==> src/rtl/mul_seq_ctrl.sv <==
// rtl/mul_seq_ctrl.sv - EX-stage multi-cycle shift-add multiply sequencer with pipeline stall
module mul_seq_ctrl #(
    parameter int          WIDTH    = 32,
    parameter logic [3:0]  MUL_CODE = 4'b1111
) (
    input  logic             clk_i,
    input  logic             rst_i,
    input  logic [3:0]       ALUCtrl_i,
    input  logic             valid_i,
    input  logic             flush_i,
    input  logic [WIDTH-1:0] data1_i,
    input  logic [WIDTH-1:0] data2_i,
    output logic             stall_o,
    output logic             done_o,
    output logic [WIDTH-1:0] result_o,
    output logic             busy_o
);

    localparam int CNT_W = (WIDTH > 1) ? $clog2(WIDTH) : 1;

    typedef enum logic [1:0] {IDLE, BUSY, DONE} state_t;

    state_t             state;
    logic [WIDTH-1:0]   acc;
    logic [WIDTH-1:0]   mcand;
    logic [WIDTH-1:0]   mplier;
    logic [CNT_W-1:0]   cnt;
    logic [WIDTH-1:0]   acc_next;
    logic               start;
    logic               last_iter;

    assign start     = valid_i & ~flush_i & (ALUCtrl_i == MUL_CODE) & (state == IDLE);
    assign acc_next  = mplier[0] ? acc + mcand : acc;
    // Stop as soon as no multiplier bits remain, so small operands finish early.
    assign last_iter = ((mplier >> 1) == '0) || (cnt == CNT_W'(WIDTH - 1));

    // Stall is combinational so the front end freezes in the same cycle the mul is seen.
    always_comb begin
        stall_o = 1'b0;
        if (!rst_i) begin
            case (state)
                IDLE:    stall_o = start;
                BUSY:    stall_o = ~flush_i;
                default: stall_o = 1'b0;
            endcase
        end
    end

    assign busy_o = ~rst_i & (state != IDLE);

    always_ff @(posedge clk_i) begin
        if (rst_i) begin
            state    <= IDLE;
            acc      <= '0;
            mcand    <= '0;
            mplier   <= '0;
            cnt      <= '0;
            result_o <= '0;
            done_o   <= 1'b0;
        end else begin
            done_o <= 1'b0;
            case (state)
                IDLE: begin
                    if (start) begin
                        mcand  <= data1_i;
                        mplier <= data2_i;
                        acc    <= '0;
                        cnt    <= '0;
                        state  <= BUSY;
                    end
                end
                BUSY: begin
                    if (flush_i) begin
                        state <= IDLE;
                    end else begin
                        acc    <= acc_next;
                        mcand  <= mcand << 1;
                        mplier <= mplier >> 1;
                        cnt    <= cnt + 1'b1;
                        if (last_iter) begin
                            result_o <= acc_next;
                            done_o   <= 1'b1;
                            state    <= DONE;
                        end
                    end
                end
                DONE:    state <= IDLE;
                default: state <= IDLE;
            endcase
        end
    end

endmodule

==> config.mk <==
export PLATFORM = ihp-sg13g2
export DESIGN_NAME = mul_seq_ctrl
export DESIGN_NICKNAME = d
export VERILOG_FILES = /design/src/rtl/mul_seq_ctrl.sv
export SDC_FILE = /design/constraint.sdc
export NUM_CORES = 1
export LEC_CHECK = 0
export ABC_AREA = 0
export BUFFER_PORTS_ARGS = -buffer_cell sg13g2_buf_1
export CAP_MARGIN = 0
export CORE_MARGIN = 20
export CORE_UTILIZATION = 45
export DETAILED_ROUTE_END_ITERATION = 10
export PLACE_DENSITY_LB_ADDON = 0.05
export SYNTH_ARGS = -nofsm -noshare
export SYNTH_HDL_FRONTEND = slang
export SYNTH_SLANG_ARGS = --single-unit
export TNS_END_PERCENT = 100
==> constraint.sdc <==
create_clock -name clk_i -period 2.9 [get_ports clk_i]
set_input_delay 0 -clock clk_i [delete_from_list [all_inputs] [get_ports clk_i]]
set_output_delay 0 -clock clk_i [all_outputs]
set_load 0.02 [all_outputs]
== Word level (Yosys, flattened, before mapping) ==
Cells that the tools add are included.
Operators by class
  $add $sub $neg: 2
  eq/ne operators: 6
  mux-type cells: 20
  bitwise gates (word level): 7
  reductions and logical operators: 9
Operator list (count)
  $mux 32: 7
  $pmux 32 s2: 3
  $add 32x32->32: 1
  $logic_not 32->1: 1
  $mux 5: 2
  $pmux 5 s2: 1
  $mux 2: 3
  $reduce_and 3->1: 2
  $add 5x1->5 const B: 1
  $eq 5x5->1 const B: 1
  $and 1x1->1: 4
  $eq 4x4->1 const B: 1
  $ne 2x2->1 const B: 2
  $pmux 2 s2: 1
  $reduce_bool 2->1: 2
  $ne 3x3->1 const B: 1
  $not 1->1: 3
  $reduce_or 3->1: 1
  $eq 2x1->1 const B: 1
  $logic_not 2->1: 1
  $mux 1: 2
  $pmux 1 s2: 1
  $reduce_and 2->1: 1
  $logic_or 1x1->1: 1
Storage, ports and cells
  register bits after elaboration: 136
  bits of input ports: 72
  output and inout bits: 35
  word-level logic and storage cells: 51

== Logic depth before layout (Yosys ltp) ==
Gate-level depths: netlist (run 1).
  depth after elaboration: 6
  mapped depth: 16
  mapped depth without buffers: 12

== Worst setup path after synthesis (run 1) ==
Ideal clock, no wire load.
  path kind: reg2reg
  start: register mcand[9]
  end: register acc[27]
  library setup time: 0.124 ns
  arrival time: 2.035 ns
  data required time: 2.776 ns
  setup slack: 0.741 ns
  cell stages (with the launch flop): 17
  buffers on the path: 5
  period minus slack after synthesis: 2.159 ns
  path through: dfrbpq_1 > buf_2 > or2_1 > buf_2 > nand4_1 > or4_1 > buf_1 > o21ai_1 > a21o_1 > buf_4 > nor4_2 > or4_1 > buf_8 > and4_1 > nor4_2 > mux2_1 > a21oi_2
On the way
  word-level cells in the longest chain between the ends: 4
Ends and longest elaborated chain
  start, declared: line 25  | logic [WIDTH-1:0] mcand;
  start signal, assigned: line 65  | mcand <= data1_i;
  start signal, assigned: line 77  | mcand <= mcand << 1;
  $add 32x32->32: line 33  | assign acc_next = mplier[0] ? acc + mcand : acc;
  $mux 32: line 33
  $mux 32: line 73  | if (flush_i) begin
  $pmux 32 s2: line 62  | case (state)
  end signal, assigned: line 76  | acc <= acc_next;
  end, declared: line 24  | logic [WIDTH-1:0] acc;
Every way passes these cells. The select of a mux whose other input is x is not followed.
A chain may end at the register's enable or synchronous reset.

== Final worst setup path (run 1) ==
  start: register mcand[1]
  end: register acc[27]
Same word-level chain as after synthesis.

==> impl_metrics.yaml, run 1 <==
critical_path:
  critical-path-max-stage-delay_ns: 0.33
  worst-path-buf-inv: 0
  end_kind: "flop"
  critical_path_required_ns: 3.14
  path_class: "flop to flop"
  crit_chain: "or2_1, a221oi_1, o21ai_1, a221oi_1, o21ai_1, a21o_1, nor4_2, or4_1, a221oi_1, nor4_2, mux2_1, a21oi_2"
  slowest_stage: "a221oi_1"
  critical-path-top-delay-family: "compound AO/OA/AOI/OAI gates"
  critPathLaunchType: "flop"
  crit_top_cell: "a221oi_1"
  crit_arrival_ns: 2.85
  critPathMaxFanout: 6
sta:
  rsz0062_at_grt: "false"
  max_slew_margin: 0.8530
  skew_ns: 0.01711
  max_freq_mhz: 383.5
  finalMaxSlewViolations: 0
  min_period_ns: 2.608
  min_period_over_period: 0.8993
  final-hold-violation-count: 0
  tns_ns: 0
  drv_fanout: 1
  worst_slew_pin_slew_ns: 0.3686
  setup_viol: 0
synthesis:
  yosys_warnings: 1
  ys_types: 32
  synth_cells: 1130
  synth-seq-cells: 136
  synth.most_common_cell: "nor2_1"
  yosysTopAreaCell: "dfrbpq_1"
  yosysSeqAreaShare: 0.4131
  synth_area_um2: 16130
  synth.area.top_cells: "dfrbpq_1, nor2_1, mux2_1, nor3_1, buf_1"
  synth_common_cells: "nor2_1, dfrbpq_1, nor3_1"
  syn_avg_cell_area_um2: 14.27
  yosysTopAreaCellShare: 0.4131
  synth_flop_cell: "dfrbpq_1"
layout:
  area_growth_pct: 26.14
  fin_util: 0.5809
  fin_nets: 1542
  drive_above_1_share: 0.03659
  diodes: 0
power:
  p_comb_frac: 0.040
  p_int_w: 0.004308
  p_leak_nw: 1025
  power_density_nw_per_um2: 251.9
  p_sw_frac: 0.1591
  switchingPower_w: 0.0008154
  ir_worst_vdd_mv: 9.062
  clockPowerShare: 0.458
  seqPwrFrac: 0.502
clock_network:
  cts-buffers-inserted: 49
  clockBufferDepth: 3
  clkLatencyLatePin_ns: 0.38
  postCtsSetupBuffers: 0
  clk_pin_slew_ns: 0.02
  htreeDepth: 5
  cts.sinks: 136
  cts-root-buf: "buf_8"
  cts_tree: "built"
floorplan:
  nWellTaps: 0
  ios: 107
  rows: 49
  die_area_um2: 52590
  fp.dieW_um: 229.3
  die_h_um: 229.3
  start_util: 0.4605
  core_area_um2: 35030
placement:
  port_buffers: 106
  routabilityCongestion: 0.5365
  dp_hpwl_um: 26950
run_status:
  status: "complete, but fails checks"
  violations: "max-fanout violations"
global_route:
  grt_pass1_wl_um: 56940
  antenna_found_initial: 0
  grt_max_degree: 17
  track_usage: 0.09185
  grt_pass1_vias: 8730
  overflow: 0
detailed_routing:
  vias: 8428
  drt-initial-drc-count: 359
  dr.pass1.iters: 4
  routed_wirelength_um: 35690
  ant_nets: 0
  drc: 0
  wl_per_cell_um: 24.18
  drt-vias-per-instance: 5.710
min_path:
  hold_class: "input pin to flop"
job:
  drv_cap: 0
-- sequential cells by signal, indices dropped and copies added (netlist names) --
register	cells
mcand	32
result_o	32
done_o	1
state	2
cnt	5
acc	32
mplier	32
-- cells in the final DEF (no fill, tap or decap), types with 23 or more instances in the layout --
cell type and instances:
nor2_1 231, a21oi_1 59, dlygate4sd3_1 71, xnor2_1 31
mux2_1 59, nand3_1 37, nor3_1 108, o21ai_1 53
buf_8 33, a221oi_1 23, tiehi 136, inv_1 33
dfrbpq_1 136, nand2_1 83, buf_1 202
-- through the flow --
| step | cell area, µm² | total power [W] | setup WS [ns] | hold slack [ns] | std cells |
|---|---|---|---|---|---|
| 2_1_floorplan | 17110 | 0.002687 | 0.7409 | 0.1058 | 1265 |
| 3_3_place_gp | 17640 | 0.002740 | 0.4394 | 0.1943 | 1348 |
| 3_5_place_dp | 17640 | 0.002740 | 0.3112 | 0.1917 | 1348 |
| 4_1_cts | 20350 | 0.005149 | 0.2849 | 0.007788 | 1476 |
| 5_1_grt | 20350 | 0.005277 | 0.07347 | 0.04312 | 1476 |
| 6_report | 20350 | 0.005125 | 0.2922 | 0.01084 | 1476 |
-- power by group through the flow --
stage / logic [W] / registers (W) / clock network [W]
6_report: 0.000203 / 0.00257 / 0.00235
2_1_floorplan: 0.000100 / 0.00259 / 0
3_5_place_dp: 0.000147 / 0.00259 / 0
4_1_cts: 0.000201 / 0.00257 / 0.00238
5_1_grt: 0.000227 / 0.00257 / 0.00248
3_3_place_gp: 0.000147 / 0.00259 / 0
-- per-layer routing --
| metal | GRT usage | vias up | wire length, µm | share of wire |
|---|---|---|---|---|
| Metal1 | - | 4514 | - | - |
| Metal4 | 0.0005871 | 5 | 737 | 0.021 |
| Metal5 | 0 | - | 29 | 0.00081 |
| Metal3 | 0.1547 | 145 | 16500 | 0.46 |
| Metal2 | 0.2186 | 3764 | 18420 | 0.52 |
-- cell type report --
type                       instances  area [µm²]
inverter                          25       136.1
sequential                       136        6662
clock inverter                     8       43.55
timing repair buffer             273        2625
tie                              136       987.0
multi-input combinational        849        8388
clock buffer                      49        1504
fill                            1938       14680
-- logic make-up (layout without fill, tap and decap cells) --
family / after synthesis / in the layout / synth area share
multiplexers: 59 / 59 / 0.06637
AND/OR/NAND/NOR: 578 / 578 / 0.3051
AO/OA/AOI/OAI: 163 / 163 / 0.1045
flip-flops: 136 / 136 / 0.4131
XOR/XNOR: 49 / 49 / 0.04410
buffers and inverters: 144 / 355 / 0.06648
other: 1 / 136 / 0.0004500
-- final timing paths --
check                       startpoint                        end  slack [ns]  cells after the start
max              mcand[1]$_SDFFE_PP0P_       acc[27]$_SDFFE_PP0P_        0.29                     12
min reg2reg  result_o[22]$_SDFFE_PP0P_  result_o[22]$_SDFFE_PP0P_        0.29                      2
max reg2reg      mcand[1]$_SDFFE_PP0P_       acc[27]$_SDFFE_PP0P_        0.29                     12
min                            valid_i    mplier[31]$_SDFFE_PP0P_        0.01                      5
-- tightest hold or removal path, delay by kind of cell --
family / cells / cell delay [ns]
buffers and inverters: 2 / 0.14
AND/OR/NAND/NOR: 2 / 0.14
AO/OA/AOI/OAI: 1 / 0.06
-- what timing repair did --
action | in CTS | in global routing
endpoints found under the hold margin | 64 | 0
setup endpoints to repair | 0 | 0
hold buffers | 71 | 0
gates resized for setup | 0 | 0
(Power assumes the default switching activity.)
==> run 2: changes to the inputs <==
--- a/config.mk
+++ b/config.mk
@@ -8,8 +8,10 @@
 export ABC_AREA = 0
 export BUFFER_PORTS_ARGS = -buffer_cell sg13g2_buf_1
 export CAP_MARGIN = 0
+export CELL_PAD_IN_SITES_DETAIL_PLACEMENT = 2
+export CELL_PAD_IN_SITES_GLOBAL_PLACEMENT = 2
 export CORE_MARGIN = 20
-export CORE_UTILIZATION = 45
+export CORE_UTILIZATION = 38
 export DETAILED_ROUTE_END_ITERATION = 10
 export PLACE_DENSITY_LB_ADDON = 0.05
 export SYNTH_ARGS = -nofsm -noshare
==> constraint.sdc (replaced) <==
create_clock -name clk_i -period 2.9 [get_ports clk_i]
set_input_delay 0 -clock clk_i [delete_from_list [all_inputs] [get_ports clk_i]]
set_output_delay 0 -clock clk_i [all_outputs]
set_load 0.005 [all_outputs]
==> impl_metrics.yaml, run 2 (same netlist as run 1, synthesis figures left out) <==
power:
  ir_worst_vdd_mv: 6.659
  seqPwrFrac: 0.498
  p_sw_frac: 0.1658
  clockPowerShare: 0.461
  p_leak_nw: 1383
  power_density_nw_per_um2: 254.3
  p_comb_frac: 0.041
  switchingPower_w: 0.0008567
  p_int_w: 0.004308
clock_network:
  clk_pin_slew_ns: 0.03
  htreeDepth: 5
  post_cts_resized: 0
  cts.sinks: 136
  clockBufferDepth: 3
  cts-root-buf: "buf_8"
  cts-buffers-inserted: 49
  clkLatencyLatePin_ns: 0.37
  cts_tree: "built"
critical_path:
  critPathMaxFanout: 6
  critical-path-max-stage-delay_ns: 0.38
  critical_path_required_ns: 3.15
  path_class: "flop to flop"
  crit_end: "acc[27]$_SDFFE_PP0P_"
  critical-path-top-delay-family: "compound AO/OA/AOI/OAI gates"
  r2r-start: "mcand[1]$_SDFFE_PP0P_"
  critPathLaunchType: "flop"
  crit_chain: "or2_1, a221oi_1, o21ai_1, a221oi_1, o21ai_1, a21o_1, nor4_2, or4_1, a221oi_1, nor4_2, mux2_1, a21oi_2"
  startpoint: "mcand[1]$_SDFFE_PP0P_"
  crit_top_cell: "a221oi_1"
  worstReg2RegEnd: "acc[27]$_SDFFE_PP0P_"
  crit_arrival_ns: 2.95
  worst-path-buf-inv: 0
  slowest_stage: "a221oi_1"
  rr_worst_depth: 12
  path_depth: 12
  end_kind: "flop"
  r2r_slack_ns: 0.20
floorplan:
  die_area_um2: 60530
  start_util: 0.3919
  die_h_um: 246.0
  fp.dieW_um: 246.0
  ios: 107
  rows: 53
  nWellTaps: 0
  core_area_um2: 41160
placement:
  placedInstanceArea_um2: 17650
  routabilityCongestion: 0.5263
  dp_hpwl_um: 31950
  port_buffers: 106
global_route:
  grt_pass1_vias: 9537
  grt_pass1_wl_um: 68210
  antenna_found_initial: 0
  grt_max_degree: 17
  overflow: 0
  track_usage: 0.09546
detailed_routing:
  maxUsedRoutingLayer: "Metal5"
  dr.pass1.iters: 4
  wl_metal4_um: 469
  routed_wirelength_um: 42990
  ant_nets: 0
  drc: 0
  vias: 8497
  wl_per_cell_um: 29.14
  dr_wl_metal3_um: 18230
  drt-initial-drc-count: 348
  metal2_length_um: 24270
  drt-vias-per-instance: 5.761
run_status:
  status: "complete, but fails checks"
  violations: "max-fanout violations"
layout:
  finish.instance_area_um2: 20320
  drive_above_1_share: 0.03864
  fin_nets: 1541
  area_growth_pct: 25.96
  final_cell_mix: "nor2_1, buf_1, dfrbpq_1, tiehi, nor3_1"
  fin_util: 0.4937
  layout_commonest_cell: "nor2_1"
  diodes: 0
sta:
  final-hold-violation-count: 0
  max_slew_margin: 0.8304
  worst_slew_pin_slew_ns: 0.4254
  setup_viol: 0
  max_freq_mhz: 370.6
  min_period_over_period: 0.9304
  min_period_ns: 2.698
  finalMaxSlewViolations: 0
  skew_ns: 0.009657
  drv_fanout: 1
  tns_ns: 0
  rsz0062_at_grt: "false"
job:
  drv_cap: 0
min_path:
  hold_class: "input pin to flop"
==> run 2: cell count changes in the layout (fill, tap and decap cells not counted), sizes merged <==
| cell | previous run | this run |
|---|---|---|
| dlygate4sd3 | 71 | 68 |
| buf | 251 | 253 |
==> run 2: cell type report <==
type                            count  area (µm²)
Fill cell                        2668       20840
Multi-Input combinational cell    849        8388
Sequential cell                   136        6662
Timing Repair Buffer              272        2596
Clock buffer                       49        1504
Tie cell                          136       987.0
Inverter                           25       136.1
Clock inverter                      8       43.55
==> run 2: repair_timing <==
action / CTS / global route
setup endpoints to repair: 0 / 3
endpoints found under the hold margin: 64 / 0
hold buffers: 68 / 0
setup buffers: 0 / 1
==> run 2: worst min path at each step <==
| stage | from | to | slack, ns | depth (start not counted) |
|---|---|---|---|---|
| final | flush_i | result_o[0]$_SDFFE_PP0P_ | 0.08 | 5 |
| after global routing | flush_i | result_o[0]$_SDFFE_PP0P_ | 0.12 | 5 |
| after CTS | flush_i | result_o[0]$_SDFFE_PP0P_ | 0.06 | 5 |
| after detailed placement | data1_i[0] | mcand[0]$_SDFFE_PP0P_ | 0.20 | 3 |
| after global placement | data1_i[0] | mcand[0]$_SDFFE_PP0P_ | 0.19 | 3 |
| after floorplan | data1_i[0] | mcand[0]$_SDFFE_PP0P_ | 0.11 | 2 |
==> run 2: worst min-delay path, stage by stage <==
cell    delay (ns)
buf_1         0.07
nor2_1        0.11
and2_1        0.12
nor2_1        0.07
nor3_1        0.05
==> run 2: metrics by stage <==
step	worst slack [ns]	hold slack (ns)	total power, W	instances
floorplan	0.7409	0.1058	0.002686	1265
global placement	0.3674	0.1895	0.002743	1349
detailed placement	0.2584	0.1952	0.002746	1349
CTS	0.2324	0.05907	0.005189	1474
global route	0.01441	0.1217	0.005314	1475
finish	0.2018	0.08268	0.005166	1475
==> run 2: power by group through the flow <==
stage	combinational [W]	sequential, W	clock [W]
2_1_floorplan	0.000100	0.00259	0
3_5_place_dp	0.000152	0.00259	0
6_report	0.000211	0.00257	0.00238
4_1_cts	0.000205	0.00257	0.00241
5_1_grt	0.000237	0.00257	0.00250
3_3_place_gp	0.000150	0.00259	0
==> run 2: layer usage <==
metal	vias up	track usage
Metal1	4515	-
Metal4	4	0.0009327
Metal5	-	0
Metal3	70	0.1459
Metal2	3908	0.2457
